--- src/rtl/alu_mul_sequencer.sv ---
// Multi-cycle shift-add multiplier and sequencer beside the EX-stage ALU.
// Optional MUL_EARLY_EXIT_EN: finish as soon as the remaining multiplier bits are zero.
module alu_mul_sequencer #(
  parameter int          WIDTH    = 32,
  parameter logic [2:0]  MUL_CODE = 3'b111
) (
  input  logic             clk_i,
  input  logic             rst_i,
  input  logic             start_i,
  input  logic [2:0]       aluctrl_i,
  input  logic             flush_i,
  input  logic [WIDTH-1:0] data1_i,
  input  logic [WIDTH-1:0] data2_i,
  output logic             stall_o,
  output logic             busy_o,
  output logic             done_o,
  output logic [WIDTH-1:0] result_o
);
  localparam int CW = $clog2(WIDTH) + 1;

  typedef enum logic [1:0] {IDLE, RUN, DONE} state_t;

  state_t           state, state_nxt;
  logic [WIDTH-1:0] acc, mcand, mplier, result;
  logic [WIDTH-1:0] acc_step;
  logic [CW-1:0]    count;
  logic             accept, last, skip;

  assign accept   = start_i && (aluctrl_i == MUL_CODE) && (state == IDLE) && !flush_i;
  assign last     = (count == CW'(WIDTH - 1));
  assign acc_step = mplier[0] ? acc + mcand : acc;

`ifdef MUL_EARLY_EXIT_EN
  assign skip = (mplier == '0);
`else
  assign skip = 1'b0;
`endif

  always_comb begin
    state_nxt = state;
    stall_o   = 1'b0;
    case (state)
      IDLE: begin
        stall_o = accept;
        if (accept) state_nxt = RUN;
      end
      RUN: begin
        // A flush releases the pipeline in the same cycle and drops the product.
        if (flush_i) state_nxt = IDLE;
        else begin
          stall_o = 1'b1;
          if (skip || last) state_nxt = DONE;
        end
      end
      DONE:    state_nxt = IDLE;
      default: state_nxt = IDLE;
    endcase
  end

  always_ff @(posedge clk_i) begin
    if (rst_i) begin
      state  <= IDLE;
      acc    <= '0;
      mcand  <= '0;
      mplier <= '0;
      count  <= '0;
      result <= '0;
    end else begin
      state <= state_nxt;
      if (accept) begin
        mcand  <= data1_i;
        mplier <= data2_i;
        acc    <= '0;
        count  <= '0;
      end else if (state == RUN && !skip) begin
        acc    <= acc_step;
        mcand  <= mcand << 1;
        mplier <= mplier >> 1;
        count  <= count + 1'b1;
      end
      // Capture the final sum so result_o is valid during DONE and held afterwards.
      if (state == RUN && state_nxt == DONE)
        result <= skip ? acc : acc_step;
    end
  end

  assign busy_o   = (state == RUN);
  assign done_o   = (state == DONE);
  assign result_o = result;

endmodule

--- config.mk ---
export PLATFORM = asap7
export DESIGN_NAME = alu_mul_sequencer
export DESIGN_NICKNAME = d
export VERILOG_FILES = /design/src/rtl/alu_mul_sequencer.sv
export SDC_FILE = /design/constraint.sdc
export NUM_CORES = 1
export LEC_CHECK = 0
export BUFFER_PORTS_ARGS = -buffer_cell BUFx3_ASAP7_75t_R
export CORE_MARGIN = 1
export CORE_UTILIZATION = 35
export CORNER = BC
export CTS_CLUSTER_SIZE = 40
export DETAILED_ROUTE_END_ITERATION = 8
export PLACE_DENSITY = 0.62
export SLEW_MARGIN = 30
export SYNTH_ARGS = -nofsm -noshare
export SYNTH_HDL_FRONTEND = slang
export SYNTH_SLANG_ARGS = --single-unit
--- constraint.sdc ---
# times in ps, capacitances in fF
create_clock -name clk_i -period 820 [get_ports clk_i]
set_input_delay 164 -clock clk_i [delete_from_list [all_inputs] [get_ports clk_i]]
set_output_delay 164 -clock clk_i [all_outputs]
set_load 2 [all_outputs]
Word level (Yosys, flattened, before mapping)
Index checks and enable logic that the tools add are counted.

word-level totals
  bits in registers = 136
  bits of input ports = 71

operators by class
  add/subtract/negate cells = 2
  equal/unequal tests = 5
  multiplexer cells = 11
  reduce and logical (&&, ||, !) cells = 8

operators with widths
  cell                   number
  $mux W32               5
  $add A32 B32 Y32       1
  $add A6 B1 Y6 const B  1
  $eq A6 B5 Y1 const B   1
  $mux W2                3
  $eq A2 B2 Y1 const B   2
  $logic_and A1 B1 Y1    4
  $pmux W2 S2            1
  $eq A3 B3 Y1 const B   1
  $eq A2 B1 Y1 const B   1
  $logic_not A2 Y1       1
  $pmux W1 S2            1
  $reduce_bool A2 Y1     1
  $reduce_or A2 Y1       1
  $logic_not A1 Y1       1
  $mux W1                1

Depth between registers and ports, before layout
Gate-level depths: netlist of the first run.

  word-level depth = 8
  depth in mapped cells = 12

Worst setup path before layout of the first run
Ideal clock, no wire load.

  path kind = input -> output
  from = in flush_i
  to = out stall_o
  data arrival time = 265.8 ps
  data required time = 656.0 ps
  slack = 390.2 ps
  stages on the path = 5
  cell sequence = INVx1 -> AND4x1 -> AND4x1 -> BUFx2 -> AO21x1

on the way
  longest elaborated chain between the ends = 3

ends and longest elaborated chain
  item                 RTL line  text
  start: declaration   11        input logic flush_i,
  $logic_not A1 Y1     29        assign accept = start_i && (aluctrl_i == MUL_CODE) && (state == IDLE) && !flush_i;
  $logic_and A1 B1 Y1  29
  $pmux W1 S2 (*)      42        case (state)
  end: declaration     14        output logic stall_o,

Mark *: on every way between the ends. The rest lies on a longest branch, timed or not.

Worst setup path in the final report of the first run
  from = reg state[0]
  to = out stall_o

on the way
  longest elaborated chain between the ends = 4

ends and longest elaborated chain
  item                               RTL line  text
  start: declaration                 23        state_t state, state_nxt;
  start signal: assignment           69        state <= state_nxt;
  $logic_not A2 Y1                   29, 42
  $logic_and A1 B1 Y1 (2 in series)  29
  $pmux W1 S2 (*)                    42

Marked as above.

==> results of run 1 <==
kinds of logic (layout without fill, tap and decap cells):
| group | count (synthesis) | count (layout) | share of synthesized area, % |
|---|---|---|---|
| fa+ha+maj | 21 | 21 | 2.028 |
| xor+xnor | 73 | 73 | 8.436 |
| compound gates | 294 | 294 | 26.08 |
| simple gates | 389 | 389 | 25.31 |
| flops | 136 | 136 | 28.43 |
| buf+inv | 219 | 248 | 9.711 |
worst min path at each step:
stage                                          end  slack, ps
after global placement    result_o[1]$_SDFFE_PP0P_         41
final                     result_o[1]$_SDFFE_PP0P_         41
after detailed placement  result_o[1]$_SDFFE_PP0P_         41
after CTS                 result_o[1]$_SDFFE_PP0P_         41
after floorplan           result_o[1]$_SDFFE_PP0P_         39
after global routing      result_o[1]$_SDFFE_PP0P_         42
power breakdown:
group | internal, mW | switching (mW)
logic | 0.0236 | 0.0200
clock network | 0.177 | 0.117
registers | 0.255 | 0.00728
total | 0.455 | 0.144
worst reg2reg max path: cells and delay by family, from the launching register on:
kind                   cells  stage delay (ps)
flip-flops                 1               38
AND/OR/NAND/NOR            3              201
AO/OA/AOI/OAI              1               21
buffers and inverters      3              175
routing by layer:
layer  up-vias  track usage (%)
M7           -                0
M6           0                0
M5           0            1.615
M4          78            2.174
M3         421            14.79
M2        5406            18.17
M1        3908                -
placed cells by master (no fill, tap or decap), types with 21 or more instances in the layout:
cell type	instances
DFFHQNx1	136
BUFx3	112
INVx1	103
AND2x2	81
NAND2x1	65
NOR2x1	62
AND3x1	61
OA21x2	55
AO21x1	54
OR3x1	50
OA211x2	43
AOI211x1	39
XOR2x2	39
AO32x1	31
XNOR2x2	30
OR2x2	26
AOI21x1	21
layout make-up:
class                           instances  area [um^2]
Fill cell                            1923        242.1
Multi-Input combinational cell        777        86.34
Sequential cell                       136        39.66
Timing Repair Buffer                  112        9.798
Clock buffer                           23        4.899
Inverter                              104        4.564
Tap cell                              146        4.257
Clock inverter                          9        1.108
flip-flops by register name (all words and copies together) (netlist names):
name	flops
mcand	32
result_o	32
mplier	32
count	6
acc	32
state	2
per-stage QoR:
step                setup slack [ps]  power (mW)  cells
CTS                            248.6      0.6037   1307
global route                   215.3      0.6144   1307
detailed placement             317.0      0.3146   1275
global placement               319.9      0.3144   1275
floorplan                      390.2      0.3037   1132
finish                         244.1      0.5999   1307
==> out/results.tsv, run 1 <==
stage	metric	value	unit
worst_setup_path	Worst R2R End	mplier[6]$_SDFFE_PP0P_	
worst_setup_path	cell family with the largest share of critical-path delay	buffers and inverters	
worst_setup_path	Critical Path Start Type	flip-flop	
route	drt drc	0	
worst_setup_path	Crit Path Class	reg -> out	
logic_synthesis	Synth cell types	46	
place	GPL Wtd Cong	0.5738	
clock_tree	total CTS buffers	17	
route	via-per-instance ratio	7.508	
clock_tree	worst skew pair latency	65	ps
worst_setup_path	CP startpoint	state[0]$_SDFF_PP0_	
finish	P&R area growth vs syn	7.997	%
timing	fin crit share	70.23	%
logic_synthesis	Ys Warns	1	
route	routed len/inst	2.315	um
clock_tree	clock transition at the registers of the reported paths	12	ps
logic_synthesis	Synth Flop Type	DFFHQNx1	
logic_synthesis	Mean Syn Cell Area	0.1232	um^2
worst_setup_path	Req. time, crit path	656	ps
worst_setup_path	crit path max fanout	67	
pwr	Leakage	103.1	nW
floorplanning	die height	21.96	um
worst_setup_path	slowest CP cell	INVx1	
outcome	status	finished, final reports clean	
grt	GRT Total Usage	7.557	%
grt	vias in the first global route	8936	
min_path	worst hold path depth	1	
finish	ANT cells	0	
place	Final HPWL DP	2074	um
floorplanning	core area	392.7	um^2
route	drt pass-1 iters	4	
worst_setup_path	worst path bufs/invs	4	
finish	post-layout util	38.35	%
worst_setup_path	WP depth	6	
timing	unrepaired setup endpoints after global routing	no	
worst_setup_path	R2R cell count	7	
floorplanning	initial core utilization	35.51	%
worst_setup_path	CP max stage delay	101	ps
finish	share of post-route cells with drive strength above 1	39.62	%
timing	Slew Limit Fails	0	
logic_synthesis	synthesized net count	1204	
route	Detail Route M4 WL	212	um
clock_tree	TritonCTS Sinks	136	
logic_synthesis	Syn Inst Count	1132	
worst_setup_path	CP arrival	412	ps
route	Highest Signal Layer	M5	
logic_synthesis	Synth area leader	DFFHQNx1	
min_path	hold wc startpoint	result_o[1]$_SDFFE_PP0P_	
worst_setup_path	worst r2r src	state[0]$_SDFF_PP0_	
timing	Worst-Margin Slew	202.1	ps
timing	Worst slew margin	36.83	%
timing	minimum clock period	575.9	ps
floorplanning	# rows	73	
min_path	HP Class	reg -> reg	
route	Iteration-0 DRC Markers	221	
timing	Final Skew	5.555	ps
route	M2 wire length	1311	um
clock_tree	CTS resizes	0	
worst_setup_path	CP cell instances	INVx1 -> BUFx3 -> NAND2x2 -> INVx1 -> AO21x1 -> BUFx3	
timing	Fin. Hold Viols	0	
logic_synthesis	Seq/Total Area, Yosys	28.43	%
logic_synthesis	Cell Area, Synth	139.5	um^2
route	DR WL M3	1429	um
logic_synthesis	top post-synthesis cells by count	136 x DFFHQNx1, 104 x INVx1, 95 x BUFx2, 81 x AND2x2, 66 x NAND2x1	
timing	Final setup viols	0	
grt	first-pass GRT wire length	4707	um
place	port bufs	105	
clock_tree	postcts setup bufs	0	
route	number of antenna-violating nets in the routed design	0	
route	DRT Wirelength	3026	um
worst_setup_path	Setup crit end kind	primary output	
grt	Congestion Overflow GR	0	
clock_tree	CTS tree	done	
floorplanning	Ports	106	
timing	Peak Freq	1.736	GHz
place	area post-placement	144.6	um^2
logic_synthesis	top post-synthesis cells by area	DFFHQNx1 28%, AND2x2 5.1%, BUFx2 5.0%, AOI211x1 4.9%, XOR2x2 4.5%	
floorplanning	Die X	21.96	um
worst_setup_path	R2R Setup Slk	381	ps
finish	fin area	150.6	um^2
logic_synthesis	most frequent cell after synthesis	DFFHQNx1	
logic_synthesis	ys async rst share	0	%
logic_synthesis	#FFs+latches synth	136	
clock_tree	CTS Root Cell	BUFx4	
grt	largest net degree at the start of global routing	68	
worst_setup_path	Setup crit end	stall_o	
clock_tree	CTS H-tree depth	4	
floorplanning	die area	482.3	um^2
run	max-cap viol count	0	
clock_tree	Clock Tree Buf Depth	2	
finish	Final #Nets	1220	
pwr	maximum VDD drop	1770	uV
logic_synthesis	top cell type's share of synthesized area	28.43	%
route	Via Count	9813	
clock_tree	hold bufs inserted after CTS	0	
timing	WHS	41.07	ps
pwr	Pwr per Cell Area	3983	nW/um^2
timing	Setup TNS	0	ps
Note: power is estimated with default switching activity, not from simulation.
==> inputs of run 2 (changes only) <==
- clock period: 820 -> 570 ps (I/O delays scaled with it)
==> out/results.tsv, run 2 (same netlist as run 1, synthesis figures left out) <==
stage	metric	value	unit	change
worst_setup_path	Req. time, crit path	456	ps	-200 ps
clock_tree	postcts setup bufs	0		unchanged
floorplanning	Die X	21.96	um	unchanged
floorplanning	die height	21.96	um	unchanged
route	Via Count	9986		+1.8%
finish	fill cell count	1903		-1.0%
route	drt pass-1 iters	4		unchanged
clock_tree	CTS H-tree depth	4		unchanged
floorplanning	Ports	106		unchanged
pwr	Leakage	103.7	nW	+0.61%
floorplanning	die area	482.3	um^2	unchanged
pwr	maximum VDD drop	2113	uV	+19%
clock_tree	Clock Tree Buf Depth	2		unchanged
clock_tree	clock transition at the registers of the reported paths	14	ps	+2 ps
finish	commonest cells after routing, fill and taps aside	136 x DFFHQNx1, 117 x BUFx3, 103 x INVx1, 81 x AND2x2, 65 x NAND2x1		
place	pre-CTS setup slack	211.3	ps	-105.6 ps
clock_tree	total CTS buffers	17		unchanged
worst_setup_path	R2R cell count	5		-2
worst_setup_path	Worst R2R End	mplier[2]$_SDFFE_PP0P_		
finish	Multi-input gate area	86.34	um^2	unchanged
route	via-per-instance ratio	7.611		+1.4%
clock_tree	hold bufs inserted after CTS	0		unchanged
route	drt drc	0		unchanged
grt	first-pass GRT wire length	4855	um	+3.1%
timing	Peak Freq	2.535	GHz	
worst_setup_path	worst r2r src	state[1]$_SDFF_PP0_		
finish	ANT cells	0		unchanged
worst_setup_path	CP startpoint	state[1]$_SDFF_PP0_		
place	GPL Wtd Cong	0.5471		-4.7%
clock_tree	worst skew pair latency	64	ps	about the same
clock_tree	CTS resizes	0		unchanged
floorplanning	core area	392.7	um^2	unchanged
worst_setup_path	crit path max fanout	66		-1.5%
route	DRT Wirelength	3104	um	+2.6%
grt	GRT Total Usage	7.818	%	+0.26 points
finish	post-layout util	38.63	%	+0.27 points
finish	Final #Nets	1225		+0.41%
run	max-cap viol count	0		unchanged
timing	Final Skew	4.721	ps	-0.8340 ps
clock_tree	CTS Root Cell	BUFx4		
timing	minimum clock period	394.5	ps	
worst_setup_path	Critical Path Start Type	flip-flop		
route	routed len/inst	2.366	um	+2.2%
route	Iteration-0 DRC Markers	300		+36%
place	Final HPWL DP	2137	um	+3.1%
grt	largest net degree at the start of global routing	67		-1.5%
clock_tree	TritonCTS Sinks	136		unchanged
timing	unrepaired setup endpoints after global routing	no		
worst_setup_path	Setup crit end	stall_o		
grt	vias in the first global route	9217		+3.1%
worst_setup_path	Setup crit end kind	primary output		
timing	Worst slew margin	43.63	%	+6.8 points
worst_setup_path	R2R Setup Slk	252	ps	-129 ps
worst_setup_path	CP arrival	280	ps	-131 ps
pwr	Pwr per Cell Area	5807	nW/um^2	+46%
timing	fin crit share	69.21	%	
finish	commonest non-fill, non-tap cell in the layout	DFFHQNx1		
pwr	Total Power	0.8810	mW	+47%
outcome	status	finished, final reports clean		
worst_setup_path	Crit Path Class	reg -> out		
place	port bufs	105		unchanged
finish	share of post-route cells with drive strength above 1	39.88	%	+0.26 points
finish	sequential cell area	39.66	um^2	unchanged
floorplanning	# rows	73		unchanged
timing	Setup TNS	0	ps	unchanged
floorplanning	initial core utilization	35.51	%	unchanged
route	number of antenna-violating nets in the routed design	0		unchanged
finish	P&R area growth vs syn	8.771	%	
timing	setup ws final	175.5	ps	-68.58 ps
timing	Slew Limit Fails	0		unchanged
clock_tree	CTS tree	done		
timing	Fin. Hold Viols	0		unchanged
timing	Worst-Margin Slew	180.4	ps	-21.74 ps
min_path	HP Class	reg -> reg		
timing	Final setup viols	0		unchanged
grt	Congestion Overflow GR	0		unchanged
==> run 2: cell types whose count changed in the layout (fill, tap and decap cells not counted) <==
| cell | delta |
|---|---|
| BUFx4f | +2 |
| CKINVDCx6p67 | +1 |
| BUFx2 | -3 |
| INVx3 | -2 |
| INVx5 | +1 |
| BUFx3 | +5 |
| CKINVDCx5p33 | +1 |
==> run 2: cell type report <==
class | count | share of cell area (%)
Sequential cell | 136 | 26.14
Inverter | 104 | 3.008
Timing Repair Buffer | 117 | 6.747
Clock buffer | 22 | 3.239
Clock inverter | 10 | 1.144
Multi-Input combinational cell | 777 | 56.91
Tap cell | 146 | 2.806
==> run 2: how the worst min path moves through the flow <==
stage	from	end	slack, ps	depth (start not counted)
after global routing	result_o[1]$_SDFFE_PP0P_	result_o[1]$_SDFFE_PP0P_	44	1
final	result_o[1]$_SDFFE_PP0P_	result_o[1]$_SDFFE_PP0P_	42	1
after detailed placement	result_o[1]$_SDFFE_PP0P_	result_o[1]$_SDFFE_PP0P_	41	1
after floorplan	result_o[1]$_SDFFE_PP0P_	result_o[1]$_SDFFE_PP0P_	39	1
after global placement	result_o[1]$_SDFFE_PP0P_	result_o[1]$_SDFFE_PP0P_	41	1
after CTS	result_o[1]$_SDFFE_PP0P_	result_o[1]$_SDFFE_PP0P_	42	1
==> run 2: metal layers <==
metal  global-route usage [%]  vias to the layer above  share of wire [%]  wire (um)
M7                          0                        -                  0          0
M6                          0                        0                  0          0
M5                      1.573                        0                1.9         60
M4                      2.069                       78                6.8        212
M3                      15.67                      434                 49       1511
M2                      18.61                     5553                 43       1320
M1                          -                     3921                  -          -
==> run 2: where the power goes <==
group / leakage [nW] / internal [mW] / switching [mW]
combinational: 75.7 / 0.0345 / 0.0287
sequential: 22.4 / 0.367 / 0.0105
clock: 5.66 / 0.259 / 0.181
==> run 2: metrics by stage <==
step                hold WS (ps)  cell area, um^2  cells
floorplan                  39.04            139.5   1132
global placement           40.58            145.1   1280
detailed placement         41.32            145.1   1280
CTS                        41.65            151.7   1312
global route               44.21            151.7   1312
finish                     41.59            151.7   1312
==> run 2: worst max-delay path: stages (launching register included) <==
cell and delay (ps):
DFFHQNx1 47, BUFx3 60, AND4x2 71, AO21x1 21, BUFx3 14
==> inputs of run 3 (changes only) <==
- ABC_AREA: unset -> 1
- clock period: 570 -> 410 ps (I/O delays scaled with it)
==> out/results.tsv, run 3 <==
stage	metric	value	unit	change
timing	Final Skew	5.515	ps	+0.7943 ps
pwr	Pwr per Cell Area	7813	nW/um^2	+35%
logic_synthesis	Synth area leader	DFFHQNx1		
finish	fin area	154.9	um^2	+2.1%
place	area post-placement	148.7	um^2	+2.5%
logic_synthesis	Synth cell types	36		-22%
timing	Fin. Hold Viols	0		unchanged
floorplanning	die height	22.10	um	+0.61%
run	max-cap viol count	0		unchanged
grt	largest net degree at the start of global routing	65		-3.0%
clock_tree	Clock Tree Buf Depth	2		unchanged
clock_tree	CTS resizes	0		unchanged
clock_tree	hold bufs inserted after CTS	0		unchanged
pwr	Leakage	102.7	nW	-0.96%
route	drt pass-1 iters	4		unchanged
timing	Worst slew margin	52.27	%	+8.6 points
logic_synthesis	top post-synthesis cells by area	DFFHQNx1 28%, AOI21x1 9.7%, AO21x1 8.4%, NAND2x1 6.7%, NOR2x1 6.6%		
worst_setup_path	Crit Path Class	reg -> out		
logic_synthesis	Synth Flop Type	DFFHQNx1		
place	port bufs	105		unchanged
timing	minimum clock period	285.9	ps	
grt	GRT Total Usage	7.701	%	-0.12 points
route	DRT Wirelength	3036	um	-2.2%
route	drt drc	0		unchanged
min_path	HP Class	reg -> reg		
logic_synthesis	#FFs+latches synth	136		unchanged
clock_tree	CTS Root Cell	BUFx4		
clock_tree	TritonCTS Sinks	136		unchanged
route	via-per-instance ratio	7.044		-7.5%
finish	Final #Nets	1334		+8.9%
worst_setup_path	CP arrival	204	ps	-77 ps
logic_synthesis	Syn Inst Count	1202		+6.2%
worst_setup_path	Setup crit end kind	primary output		
clock_tree	total CTS buffers	17		unchanged
route	Iteration-0 DRC Markers	135		-55%
finish	commonest non-fill, non-tap cell in the layout	INVx1		
clock_tree	CTS H-tree depth	4		unchanged
logic_synthesis	synthesized net count	1274		+5.8%
floorplanning	core area	400.3	um^2	+1.9%
finish	commonest cells after routing, fill and taps aside	166 x INVx1, 136 x AO21x1, 136 x DFFHQNx1, 118 x AOI21x1, 113 x BUFx3		
place	GPL Wtd Cong	0.5974		+9.2%
route	Via Count	10020		+0.37%
logic_synthesis	top post-synthesis cells by count	166 x INVx1, 136 x AO21x1, 136 x DFFHQNx1, 118 x AOI21x1, 109 x NAND2x1		
finish	P&R area growth vs syn	9.540	%	
timing	Final setup viols	0		unchanged
finish	ANT cells	0		unchanged
clock_tree	CTS tree	done		
floorplanning	die area	488.3	um^2	+1.2%
place	Final HPWL DP	2277	um	+6.5%
floorplanning	Die X	22.10	um	+0.61%
logic_synthesis	most frequent cell after synthesis	INVx1		
clock_tree	postcts setup bufs	0		unchanged
outcome	status	finished, final reports clean		
worst_setup_path	Critical Path Start Type	flip-flop		
grt	vias in the first global route	9504		+3.1%
timing	unrepaired setup endpoints after global routing	no		
floorplanning	# rows	74		+1.4%
route	number of antenna-violating nets in the routed design	0		unchanged
logic_synthesis	ys async rst share	0	%	unchanged
finish	share of post-route cells with drive strength above 1	27.22	%	-13 points
logic_synthesis	Cell Area, Synth	141.4	um^2	+1.4%
worst_setup_path	crit path max fanout	13		-80%
timing	Slew Limit Fails	0		unchanged
logic_synthesis	Mean Syn Cell Area	0.1176	um^2	-4.5%
timing	Setup TNS	0	ps	unchanged
logic_synthesis	top cell type's share of synthesized area	28.05	%	-0.38 points
worst_setup_path	Req. time, crit path	328	ps	-128 ps
timing	Peak Freq	3.498	GHz	
grt	Congestion Overflow GR	0		unchanged
grt	first-pass GRT wire length	4830	um	-0.51%
logic_synthesis	Ys Warns	1		unchanged
clock_tree	worst skew pair latency	65	ps	about the same
pwr	maximum VDD drop	3678	uV	+74%
floorplanning	Ports	106		unchanged
timing	fin crit share	69.73	%	
floorplanning	initial core utilization	35.32	%	-0.20 points
clock_tree	clock transition at the registers of the reported paths	12	ps	-2 ps
route	routed len/inst	2.134	um	-9.8%
timing	Worst-Margin Slew	152.7	ps	-27.67 ps
logic_synthesis	Seq/Total Area, Yosys	28.05	%	-0.38 points
[run 3: final timing paths]
path	start	cells past startpoint	end	slack, ps
min reg2reg	result_o[0]$_SDFFE_PP0P_	1	result_o[0]$_SDFFE_PP0P_	38
max	state[1]$_SDFF_PP0_	5	stall_o	124
max reg2reg	acc[1]$_SDFFE_PP0P_	11	acc[18]$_SDFFE_PP0P_	145
min	result_o[0]$_SDFFE_PP0P_	1	result_o[0]$_SDFFE_PP0P_	38
[run 3: area by class of cell]
| cell class | instances | area (um^2) |
|---|---|---|
| Fill cell | 2027 | 245.4 |
| Multi-Input combinational cell | 817 | 86.63 |
| Sequential cell | 136 | 39.66 |
| Timing Repair Buffer | 116 | 10.32 |
| Inverter | 174 | 7.742 |
| Clock buffer | 22 | 4.826 |
| Tap cell | 148 | 4.316 |
| Clock inverter | 10 | 1.356 |
[run 3: cells by family after synthesis]
| family | after synthesis | synth area share (%) |
|---|---|---|
| flip-flops | 136 | 28.05 |
| adder cells (fa/ha/maj) | 1 | 0.1444 |
| AND/OR/NAND/NOR | 330 | 21.86 |
| XOR/XNOR | 67 | 7.694 |
| buffers and inverters | 249 | 10.71 |
| AO/OA/AOI/OAI | 419 | 31.54 |
[run 3: critical path, stage by stage (launching register included)]
cell	delay, ps
DFFHQNx1	51
INVx1	16
NOR2x2	24
NAND2x1	16
NAND2x1	15
BUFx3	16
[run 3: metal layers]
metal | wire length [um] | track usage, % | vias up
M7 | 0 | 0 | -
M6 | 0 | 0 | 0
M5 | 52 | 1.182 | 0
M4 | 223 | 2.178 | 77
M3 | 1549 | 16.33 | 449
M2 | 1211 | 17.49 | 5452
M1 | - | - | 4045
[run 3: power by group]
group          switching, mW  internal, mW
Clock                  0.248         0.355
Combinational         0.0462        0.0440
Sequential           0.00781         0.508
Total                  0.302         0.908
[run 3: metrics by stage]
stage	hold slack, ps	utilization, %	setup WS (ps)	cells	total power, mW
2_1_floorplan	35.13	-	171.2	1202	0.6011
3_3_place_gp	36.12	37.14	113.0	1391	0.6228
3_5_place_dp	36.56	37.14	111.0	1391	0.6231
4_1_cts	37.37	38.69	122.1	1423	1.218
5_1_grt	39.27	38.69	113.4	1423	1.237
6_report	37.93	38.69	124.1	1423	1.210
